===== config.mk =====
export PLATFORM = ihp-sg13g2
export DESIGN_NAME = apb_slave_mem
export DESIGN_NICKNAME = d
export VERILOG_FILES = /design/src/rtl/apb_slave_pkg.sv /design/src/rtl/apb_slave_regfile.sv /design/src/rtl/apb_slave_mem.sv
export SDC_FILE = /design/constraint.sdc
export NUM_CORES = 1
export LEC_CHECK = 0
export BUFFER_PORTS_ARGS = -buffer_cell sg13g2_buf_1
export CORE_ASPECT_RATIO = 0.7
export CORE_MARGIN = 20
export CORE_UTILIZATION = 30
export DETAILED_ROUTE_END_ITERATION = 6
export GPL_TIMING_DRIVEN = 0
export SLEW_MARGIN = 0
export SYNTH_ARGS = -nofsm -noshare
export SYNTH_HDL_FRONTEND = slang
export SYNTH_SLANG_ARGS = --single-unit

===== constraint.sdc =====
create_clock -name PCLK -period 20.9 [get_ports PCLK]
set_input_delay 3.135 -clock PCLK [delete_from_list [all_inputs] [get_ports PCLK]]
set_output_delay 3.135 -clock PCLK [all_outputs]
set_load 0.02 [all_outputs]

===== src/rtl/apb_slave_pkg.sv =====
// Shared types and constants for the APB completer memory slice.
package apb_slave_pkg;

    localparam int APB_AW     = 8;
    localparam int APB_DW     = 8;
    localparam int WAIT_CNT_W = 4;

    typedef enum logic [1:0] {
        IDLE   = 2'd0,
        ACCESS = 2'd1,
        DONE   = 2'd2
    } apb_state_e;

endpackage


===== src/rtl/apb_slave_regfile.sv =====
// DEPTH x DW register storage: synchronous write, async clear, combinational read.
module apb_slave_regfile
    import apb_slave_pkg::*;
#(
    parameter int DW    = APB_DW,
    parameter int DEPTH = 64,
    parameter int IW    = 6
) (
    input  logic          clk,
    input  logic          rst,
    input  logic          we,
    input  logic [IW-1:0] waddr,
    input  logic [DW-1:0] wdata,
    input  logic [IW-1:0] raddr,
    output logic [DW-1:0] rdata
);

    logic [DW-1:0] mem_q [DEPTH];
    logic [DW-1:0] mem_d [DEPTH];

    // Next memory image: unchanged except for the addressed word when writing
    always_comb begin
        mem_d = mem_q;
        if (we) begin
            mem_d[waddr] = wdata;
        end
    end

    // Storage registers, cleared as a whole by reset
    always_ff @(posedge clk or posedge rst) begin
        if (rst) begin
            for (int i = 0; i < DEPTH; i++) begin
                mem_q[i] <= '0;
            end
        end else begin
            mem_q <= mem_d;
        end
    end

    assign rdata = mem_q[raddr];

endmodule


===== src/rtl/apb_slave_mem.sv =====
// APB3 completer serving a local register file with configurable wait states.
// The caller has already range-checked nothing: out-of-range addresses are
// detected here against the full local address width and answered with PSLVERR.
module apb_slave_mem
    import apb_slave_pkg::*;
#(
    parameter int AW          = APB_AW,
    parameter int DW          = APB_DW,
    parameter int DEPTH       = 64,
    parameter int WAIT_CYCLES = 0
) (
    input  logic          PCLK,
    input  logic          PRESET,
    input  logic          PSEL,
    input  logic          PENABLE,
    input  logic          PWRITE,
    input  logic [AW-1:0] PADDR,
    input  logic [DW-1:0] PWDATA,
    output logic          PREADY,
    output logic [DW-1:0] PRDATA,
    output logic          PSLVERR
);

    localparam int                    IW        = (DEPTH > 1) ? $clog2(DEPTH) : 1;
    localparam logic [AW:0]           DEPTH_LIM = (AW + 1)'(DEPTH);
    localparam logic [WAIT_CNT_W-1:0] WAIT_LOAD = WAIT_CNT_W'(WAIT_CYCLES);

    apb_state_e            state_q, state_d;
    logic [WAIT_CNT_W-1:0] cnt_q, cnt_d;
    logic                  ready_q, ready_d;
    logic [DW-1:0]         rdata_q, rdata_d;
    logic                  slverr_q, slverr_d;

    logic          setup_phase;
    logic          access_phase;
    logic          addr_ok;
    logic          begin_xfer;
    logic          enter_done;
    logic          mem_we;
    logic [IW-1:0] mem_idx;
    logic [DW-1:0] rd_data;

    assign setup_phase  = PSEL & ~PENABLE;
    assign access_phase = PSEL & PENABLE;
    assign addr_ok      = {1'b0, PADDR} < DEPTH_LIM;
    assign mem_idx      = PADDR[IW-1:0];

    apb_slave_regfile #(
        .DW    (DW),
        .DEPTH (DEPTH),
        .IW    (IW)
    ) u_regfile (
        .clk   (PCLK),
        .rst   (PRESET),
        .we    (mem_we),
        .waddr (mem_idx),
        .wdata (PWDATA),
        .raddr (mem_idx),
        .rdata (rd_data)
    );

    // Next-state, wait counter, write strobe and registered response values
    always_comb begin
        state_d    = state_q;
        cnt_d      = cnt_q;
        ready_d    = 1'b0;
        rdata_d    = '0;
        slverr_d   = 1'b0;
        mem_we     = 1'b0;
        begin_xfer = 1'b0;
        enter_done = 1'b0;

        case (state_q)
            IDLE: begin
                if (setup_phase) begin
                    begin_xfer = 1'b1;
                end
            end
            ACCESS: begin
                if (!PSEL) begin
                    state_d = IDLE;
                    cnt_d   = '0;
                end else if (setup_phase) begin
                    begin_xfer = 1'b1;
                end else if (cnt_q <= 4'd1) begin
                    cnt_d      = '0;
                    enter_done = 1'b1;
                end else begin
                    cnt_d = cnt_q - 4'd1;
                end
            end
            DONE: begin
                state_d = IDLE;
                if (access_phase) begin
                    mem_we = PWRITE & addr_ok;
                end else if (setup_phase) begin
                    begin_xfer = 1'b1;
                end
            end
            default: begin
                state_d = IDLE;
                cnt_d   = '0;
            end
        endcase

        if (begin_xfer) begin
            if (WAIT_CYCLES == 0) begin
                enter_done = 1'b1;
            end else begin
                state_d = ACCESS;
                cnt_d   = WAIT_LOAD;
            end
        end

        if (enter_done) begin
            state_d  = DONE;
            ready_d  = 1'b1;
            slverr_d = ~addr_ok;
            rdata_d  = (!PWRITE && addr_ok) ? rd_data : '0;
        end
    end

    // State and response registers, cleared immediately by reset
    always_ff @(posedge PCLK or posedge PRESET) begin
        if (PRESET) begin
            state_q  <= IDLE;
            cnt_q    <= '0;
            ready_q  <= 1'b0;
            rdata_q  <= '0;
            slverr_q <= 1'b0;
        end else begin
            state_q  <= state_d;
            cnt_q    <= cnt_d;
            ready_q  <= ready_d;
            rdata_q  <= rdata_d;
            slverr_q <= slverr_d;
        end
    end

    assign PREADY  = ready_q;
    assign PRDATA  = rdata_q;
    assign PSLVERR = slverr_q;

endmodule


==> flow_metrics.py, run 1 <==
metrics = {
    "critical_path": {
        "crit_type": "in2reg",
        "startpoint_type": "input pin",
        "cpMostUsedCell": "buf_1",
        "slowest_stage": "buf_1",
        "crit_chain": "buf_16 > buf_1 > buf_16 > buf_1 > buf_16 > buf_1 > buf_8 > buf_1 > buf_4 > buf_1 > a21oi_1 > o21ai_1 > and4_1 > a21oi_1",
        "path_max_fanout": 8,
        "critical_path_required_ns": 21.05,
        "worstPathArrival_ns": 6.96,
        "cpPeakStageDelay_ns": 0.58,
        "cp-end-kind": "flip-flop",
    },
    "pwr": {
        "swShare": 0.1675,
        "worst_ir_drop_vdd_mv": 1.211,
        "intPower_mw": 2.082,
        "p_per_area_nw_per_um2": 47.71,
        "power_frac_seq": 0.543,
        "leakage_nw": 6688,
        "switchingPower_mw": 0.4203,
        "pwr-share-clk": 0.406,
        "comb_power_share": 0.050,
    },
    "status": {
        "violations": "max-fanout violations",
        "status": "finished with violations",
    },
    "layout": {
        "layout-drive-gt1-share": 0.1421,
        "nNetsFinal": 2175,
        "fin_util": 0.3442,
        "final_common_cell": "mux2_1",
        "area_delta_synth_final_pct": 13.23,
        "fin_area_sq_um": 52580,
        "antenna_cells": 0,
        "layout_common_cells": "605 x mux2_1, 523 x dfrbpq_1, 294 x buf_1",
    },
    "sta": {
        "grt_setup_unrepaired": "no",
        "fin_setup_tns_ns": 0,
        "hold_slack_ns": 0.3137,
        "drv_fanout": 1,
        "finalCritPeriodShare": 0.3262,
        "maxSlewHeadroom": 0.6955,
        "fmax_mhz": 146.7,
        "worst_pin_slew_ns": 0.7636,
        "setup_ws_ns": 14.08,
        "min_period_ns": 6.818,
        "hold_viol_final": 0,
        "maxSlewViolCount": 0,
        "setup_violations": 0,
        "fin_worst_skew_ns": 0.009241,
    },
    "drt": {
        "drt-initial-drc-count": 1613,
        "finalWirelength_microns": 144000,
        "num_vias": 17736,
        "drc_errors": 0,
        "antenna_left": 0,
        "wl_per_cell_microns": 66.44,
        "via_per_inst": 8.185,
        "dr_wl_metal4_microns": 8153,
        "firstDrtPassIters": 5,
        "wl_metal2_microns": 55820,
        "wl_metal3_microns": 73990,
    },
    "placed_design": {
        "gp_congestion": 0.5650,
        "dp_hpwl_microns": 110500,
        "dp_slack_ns": 13.91,
        "portBuffers": 17,
        "post_dp_cell_area_sq_um": 48140,
    },
    "min_path": {
        "hp-class": "reg2reg",
    },
    "run": {
        "maxCapViolCount": 0,
    },
    "floorplan": {
        "dieArea_sq_um": 188400,
        "rows": 86,
        "io_pins": 31,
        "die_width_microns": 510.3,
        "fp.dieH_microns": 369.2,
        "initial_core_util": 0.3040,
        "core_area_sq_um": 152800,
        "num_tap_cells": 0,
    },
    "cts": {
        "cts_tree": "built",
        "cts_max_level": 4,
        "postCtsResizedCells": 0,
        "clockBufferDepth": 3,
        "postCtsHoldBufs": 0,
        "cts.sinks": 523,
        "tritoncts.num_buffers": 83,
        "clkTransAtPathRegs_ns": 0.02,
        "root_buffer": "buf_16",
        "clock_latency_ns": 0.34,
        "postCtsSetupRepairBufs": 0,
    },
    "synthesis": {
        "synth.avg_cell_area_sq_um": 25.31,
        "synth_nets": 1856,
        "ys_warn_count": 1,
        "ys_seq_area_frac": 0.5517,
        "ys_types": 32,
        "synth_cells": 1835,
        "syn_area_sq_um": 46440,
        "ys_ff_latch": 523,
    },
    "global_route": {
        "overflow": 0,
        "antenna_found_initial": 0,
        "grt_max_degree": 17,
        "grt_pass1_vias": 18519,
        "grt_pass1_wl_microns": 192900,
        "grt.total_usage": 0.09701,
    },
}
sequential cells by signal, summed over array words and instances (netlist names):
signal           cells
PSLVERR              1
PRDATA               8
state_q              1
PREADY               1
u_regfile.mem_q    512
critical path, delay by kind of cell:
kind,cells,cell delay [ns]
AOI/OAI and AO/OA,3,0.55
buffers and inverters,10,3.05
and+or+nand+nor,1,0.19
logic make-up (layout without fill, tap and decap cells):
group	after synthesis	count (layout)	synth area share
mux	652	652	0.2750
flops	523	523	0.5517
compound gates	221	221	0.05179
buf+inv	220	552	0.07693
simple gates	219	219	0.04458
layout make-up:
type / count / area [sq um]
Buffer: 215 / 3542
Clock buffer: 98 / 4445
Fill cell: 9212 / 100200
Inverter: 5 / 30.84
Multi-Input combinational cell: 1092 / 17250
Sequential cell: 523 / 25620
Timing Repair Buffer: 234 / 1698
metal layers:
layer / vias up / track usage / part of all wire
Metal1: 7795 / - / -
Metal2: 8826 / 0.1801 / 0.39
Metal3: 918 / 0.1840 / 0.51
Metal4: 197 / 0.008539 / 0.057
Metal5: - / 0.01342 / 0.042
metrics by stage:
stage / instances / power (mW)
detailed placement: 2069 / 1.495
floorplan: 1835 / 1.471
finish: 2167 / 2.508
global placement: 1852 / 1.524
CTS: 2167 / 2.490
global route: 2167 / 2.533
synthesized netlist by cell type (all sizes together):
master	number	area, sq um
a21o	13	165.1
mux4	47	1791
a221oi	41	595.1
buf	215	3542
nand2b	19	172.4
and4	11	159.7
nor3	5	52.62
mux2	605	10980
nand3	14	127.0
inv	5	30.84
o21ai	52	471.7
dfrbpq	523	25620
and2	19	172.4
nor4	1	21.77
or2	3	27.22
a21oi	42	381.0
nand2	55	435.5
and3	4	50.80
nor2	64	598.8
nand4	3	32.66
a22oi	73	791.9
nand3b	4	50.80
nor2b	17	168.7
path summary, 6_finish.rpt:
path | startpoint | to | slack (ns) | cells after the start
max reg2reg | state_q[1] | u_regfile.mem_q[295] | 19.15 | 8
min reg2reg | u_regfile.mem_q[262] | u_regfile.mem_q[262] | 0.31 | 1
max in group asynchronous | PRESET | u_regfile.mem_q[327] | 16.02 | 9
min | u_regfile.mem_q[262] | u_regfile.mem_q[262] | 0.31 | 1
min in group asynchronous | PRESET | u_regfile.mem_q[429] | 3.59 | 4
max | PADDR[0] | PRDATA[4] | 14.08 | 14
power groups by stage:
stage / Sequential, mW / Clock (mW) / Combinational [mW]
CTS: 1.36 / 1.01 / 0.122
global route: 1.36 / 1.04 / 0.128
global placement: 1.42 / 0 / 0.101
detailed placement: 1.37 / 0 / 0.121
floorplan: 1.41 / 0 / 0.0616
finish: 1.36 / 1.02 / 0.126
Note: power is estimated with default switching activity, not from simulation.
==> run 2: changes to the inputs <==
Clock period 20.9 ns to 6.3 ns, I/O delays scaled along.
==> run 2 against run 1 <==
Net effect:
- the flow still finishes with violations (max-fanout violations)
- critical path depth did not move
- non-clock buffer count shrank 2
- final cell count barely moved
- clock skew is 0.0019 ns lower
- die area unchanged
- core utilization about the same
- largest power group unchanged
==> flow_metrics.py, run 2 (synthesis results as in run 1) <==
metrics = {
    "layout": {
        "area_delta_synth_final_pct": 13.21,
        "layout_common_cells": "605 x mux2_1, 523 x dfrbpq_1, 292 x buf_1",
        "nFillCells": 9250,
        "fin_area_sq_um": 52580,
        "layout-drive-gt1-share": 0.1427,
        "largest_reg_flops": 512,
        "top_register": "u_regfile.mem_q",
        "nNetsFinal": 2173,
        "final_common_cell": "mux2_1",
    },
    "drt": {
        "finalWirelength_microns": 144300,
        "via_per_inst": 8.145,
        "drt-initial-drc-count": 1423,
        "wl_metal2_microns": 56410,
        "antenna_left": 0,
        "drc_errors": 0,
        "wl_per_cell_microns": 66.60,
        "wl_metal3_microns": 74890,
        "num_vias": 17643,
        "dr_wl_metal4_microns": 8325,
        "firstDrtPassIters": 7,
    },
    "critical_path": {
        "cpMostUsedCell": "buf_1",
        "r2r_start": "state_q[1]",
        "slowest_stage": "buf_1",
        "reg2reg_depth": 8,
        "startpoint_type": "input pin",
        "r2r_slack_ns": 4.64,
        "crit_type": "in2reg",
        "rr_endpoint": "u_regfile.mem_q[23]",
        "critical_path_required_ns": 6.47,
        "cp-end-kind": "flip-flop",
        "cpPeakStageDelay_ns": 0.60,
        "worstPathArrival_ns": 4.88,
        "path_max_fanout": 8,
        "crit_chain": "buf_16 > buf_1 > buf_16 > buf_1 > buf_16 > buf_1 > buf_8 > buf_1 > buf_4 > buf_1 > a21oi_1 > o21ai_1 > and4_1 > a21oi_1",
    },
    "sta": {
        "grt_setup_unrepaired": "no",
        "setup_violations": 0,
        "setup_ws_ns": 1.588,
        "drv_fanout": 2,
        "maxSlewHeadroom": 0.6857,
        "fin_worst_skew_ns": 0.007381,
        "finalCritPeriodShare": 0.7479,
        "min_period_ns": 4.712,
        "fmax_mhz": 212.2,
        "worst_pin_slew_ns": 0.7880,
        "maxSlewViolCount": 0,
        "hold_viol_final": 0,
    },
    "cts": {
        "postCtsSetupRepairBufs": 0,
        "clkTransAtPathRegs_ns": 0.02,
        "cts_max_level": 4,
        "tritoncts.num_buffers": 83,
        "postCtsHoldBufs": 0,
        "cts.sinks": 523,
        "clockBufferDepth": 3,
        "postCtsResizedCells": 0,
        "clock_latency_ns": 0.34,
        "root_buffer": "buf_16",
        "cts_tree": "built",
    },
    "floorplan": {
        "core_area_sq_um": 152800,
        "initial_core_util": 0.3040,
        "io_pins": 31,
        "num_tap_cells": 0,
        "die_width_microns": 510.3,
        "dieArea_sq_um": 188400,
        "fp.dieH_microns": 369.2,
        "rows": 86,
    },
    "min_path": {
        "min_delay_worst_endpoint": "u_regfile.mem_q[88]",
        "holdPathStages": 1,
        "min_from": "u_regfile.mem_q[88]",
        "hp-class": "reg2reg",
    },
    "global_route": {
        "grt_pass1_vias": 18491,
        "grt_max_degree": 17,
        "use_metal2": 0.1816,
        "grt_pass1_wl_microns": 193300,
        "gr-usage-metal4": 0.008649,
        "overflow": 0,
        "grtUsagemetal3": 0.1877,
        "antenna_found_initial": 0,
        "grt.total_usage": 0.09735,
        "busiest_layer": "Metal3",
    },
    "pwr": {
        "p_total_mw": 8.314,
        "worst_ir_drop_vdd_mv": 3.969,
        "p_per_area_nw_per_um2": 158.1,
        "leakage_nw": 6682,
    },
    "status": {
        "violations": "max-fanout violations",
        "status": "finished with violations",
    },
    "placed_design": {
        "dp_slack_ns": 1.387,
        "dp_hpwl_microns": 111000,
        "gp_congestion": 0.5498,
        "portBuffers": 17,
        "post_dp_cell_area_sq_um": 48130,
    },
    "run": {
        "maxCapViolCount": 0,
    },
}
run 2: cell count changes in the layout (fill, tap and decap cells not counted), sizes merged:
cell       change
buf            -2
antennanp      +1
run 2: how the worst max path moves through the flow:
stage / startpoint / end / slack [ns] / depth (start not counted)
floorplan: PRESET / PRDATA[0] / 0.73 / 1
global placement: PRESET / u_regfile.mem_q[187] / -1.20 / 2
detailed placement: PADDR[0] / PRDATA[5] / 1.39 / 14
CTS: PADDR[0] / PRDATA[5] / 1.79 / 14
global route: PADDR[0] / PRDATA[4] / 1.64 / 14
finish: PADDR[0] / PRDATA[4] / 1.59 / 14
run 2: area by class of cell:
type,count,area (sq um),share of cell area
buffer,215,3542,0.06736
clock buffer,98,4445,0.08455
inverter,5,32.66,0.0006212
multi-input combinational,1092,17250,0.3280
timing repair buffer,232,1684,0.03203
antenna,1,5.443,0.0001035
sequential,523,25620,0.4873
run 2: power breakdown:
group,total [mW],switching (mW),internal [mW]
registers,4.52,0.00525,4.52
clock network,3.37,1.11,2.26
logic,0.418,0.284,0.134
run 2: critical path: cells and delay by family:
kind / cells / cell delay [ns]
buffers and inverters: 10 / 3.22
AOI/OAI and AO/OA: 3 / 0.48
and+or+nand+nor: 1 / 0.19
run 2: per-stage QoR:
stage          TNS, ns  hold WS, ns  cells  utilization
2_1_floorplan        0       0.2969   1835            -
3_3_place_gp   -449.34       0.3075   1852       0.3048
3_5_place_dp         0       0.3089   2067       0.3150
4_1_cts              0       0.3156   2165       0.3441
5_1_grt              0       0.3210   2165       0.3441
6_report             0       0.3132   2166       0.3442
run 2: routing by layer:
metal   part of all wire  vias up
Metal1                 -     7782
Metal2              0.39     8860
Metal3              0.52      852
Metal4             0.058      149
Metal5             0.032        -
==> run 3: changes to the inputs <==
Clock period 6.3 ns to 4 ns, I/O delays scaled along.
==> run 3 against run 2 <==
Net effect:
- the run still ends with max-fanout violations unresolved
- combinational power is 57% higher
- sequential power is 58% higher
- worst setup slack lost 1.4 ns
- global-route usage about the same
- wire length shrank 0.21%
- core utilization hardly changed
- via count decreased by 0.37%
- die area stayed put
- critical path type unchanged
- largest cell class unchanged
==> flow_metrics.py, run 3 (synthesis results as in run 1) <==
metrics = {
    "cts": {
        "postCtsHoldBufs": 0,
        "clkTransAtPathRegs_ns": 0.02,
        "root_buffer": "buf_16",
        "clockBufferDepth": 3,
        "cts.sinks": 523,
        "clock_latency_ns": 0.34,
        "tritoncts.num_buffers": 83,
        "cts_max_level": 4,
        "cts_tree": "built",
    },
    "layout": {
        "nFillCells": 9186,
        "layout-drive-gt1-share": 0.1431,
        "layout_common_cells": "605 x mux2_1, 523 x dfrbpq_1, 292 x buf_1",
        "final_common_cell": "mux2_1",
        "area_delta_synth_final_pct": 13.24,
        "fin_cells": 2167,
        "largest_reg_flops": 512,
        "nNetsFinal": 2174,
        "top_register": "u_regfile.mem_q",
        "fin_util": 0.3443,
        "fin_area_sq_um": 52590,
    },
    "critical_path": {
        "cpPeakStageDelay_ns": 0.53,
        "cp-end-kind": "flip-flop",
        "crit_chain": "buf_16 > buf_1 > buf_16 > buf_2 > buf_16 > buf_1 > buf_8 > buf_1 > buf_4 > buf_1 > a21o_1 > o21ai_1 > a221oi_1 > a21oi_1",
        "worstPathArrival_ns": 4.01,
        "reg2reg_depth": 8,
        "cpMostUsedCell": "buf_1",
        "critical_path_required_ns": 4.17,
        "path_max_fanout": 8,
        "crit_type": "in2reg",
        "startpoint_type": "input pin",
        "slowest_stage": "buf_1",
    },
    "placed_design": {
        "portBuffers": 17,
        "gp_congestion": 0.5778,
        "dp_cells": 2068,
        "post_dp_cell_area_sq_um": 48140,
        "dp_hpwl_microns": 111100,
    },
    "pwr": {
        "worst_ir_drop_vdd_mv": 4.088,
        "leakage_nw": 6700,
        "p_per_area_nw_per_um2": 248.6,
    },
    "drt": {
        "finalWirelength_microns": 144000,
        "antenna_left": 0,
        "via_per_inst": 8.112,
        "wl_per_cell_microns": 66.43,
        "num_vias": 17578,
        "firstDrtPassIters": 5,
        "drc_errors": 0,
        "drt-initial-drc-count": 1499,
    },
    "global_route": {
        "grt_max_degree": 17,
        "overflow": 0,
        "antenna_found_initial": 1,
        "grt_pass1_vias": 18224,
        "grt.total_usage": 0.09706,
        "grt_pass1_wl_microns": 191900,
    },
    "floorplan": {
        "initial_core_util": 0.3040,
        "num_tap_cells": 0,
        "die_width_microns": 510.3,
        "rows": 86,
        "dieArea_sq_um": 188400,
        "fp.dieH_microns": 369.2,
        "core_area_sq_um": 152800,
        "io_pins": 31,
    },
    "status": {
        "violations": "max-fanout violations",
        "status": "finished with violations",
    },
    "sta": {
        "fmax_mhz": 260.5,
        "setup_violations": 0,
        "maxSlewViolCount": 0,
        "maxSlewHeadroom": 0.7187,
        "hold_viol_final": 0,
        "min_period_ns": 3.839,
        "worst_pin_slew_ns": 0.7054,
        "grt_setup_unrepaired": "no",
        "fin_worst_skew_ns": 0.009381,
        "finalCritPeriodShare": 0.9598,
        "hold_slack_ns": 0.3156,
        "drv_fanout": 1,
        "fin_setup_tns_ns": 0,
    },
    "run": {
        "maxCapViolCount": 0,
    },
    "min_path": {
        "holdPathStages": 1,
        "hp-class": "reg2reg",
    },
}
## run 3: cell types whose count changed in the layout (fill, tap and decap cells not counted), sizes merged
cell / previous run / this run
buf: 545 / 546
## run 3: routing by layer
layer / global-route usage / wire length (microns)
Metal2: 0.1803 / 55670
Metal3: 0.1878 / 75300
Metal4: 0.007379 / 8050
Metal5: 0.01045 / 4940
## run 3: report_power, final
group / internal [mW] / switching (mW)
clock network: 3.55 / 1.74
logic: 0.210 / 0.444
registers: 7.11 / 0.00846
total: 10.9 / 2.19
## run 3: per-stage QoR
stage                     setup slack (ns)  total power [mW]
after CTS                           0.2935             13.00
after global placement             -0.2727             7.768
after floorplan                     0.9499             7.532
after global routing                0.1961             13.23
final                               0.1610             13.07
after detailed placement           -0.4203             7.810
## run 3: final cells by class
class	count	area (sq um)	share of cell area
diodes	1	5.443	0.0001035
plain buffers	215	3542	0.06735
clock buffers	98	4445	0.08453
inverters	5	36.29	0.0006900
multi-input cells	1092	17250	0.3279
flip-flops and latches	523	25620	0.4872
repair buffers	233	1693	0.03219
## run 3: final timing paths
kind | slack [ns] | startpoint | endpoint
setup / recovery | 0.16 | PADDR[0] | PRDATA[7]
hold / removal | 0.32 | u_regfile.mem_q[448] | u_regfile.mem_q[448]
setup reg to reg | 2.30 | state_q[1] | u_regfile.mem_q[37]
hold reg to reg | 0.32 | u_regfile.mem_q[448] | u_regfile.mem_q[448]
max in group asynchronous | 2.08 | PRESET | u_regfile.mem_q[500]
min in group asynchronous | 0.98 | PRESET | u_regfile.mem_q[188]
## run 3: critical path: cells and delay by family
kind / cells / cell delay (ns)
buffers and inverters: 10 / 2.73
AO/OA/AOI/OAI: 4 / 0.65
## run 3: repair_timing
item                                    in CTS  in global routing
setup buffers                                0                  0
endpoints found under the setup margin       1                  0
resized for setup                            1                  0
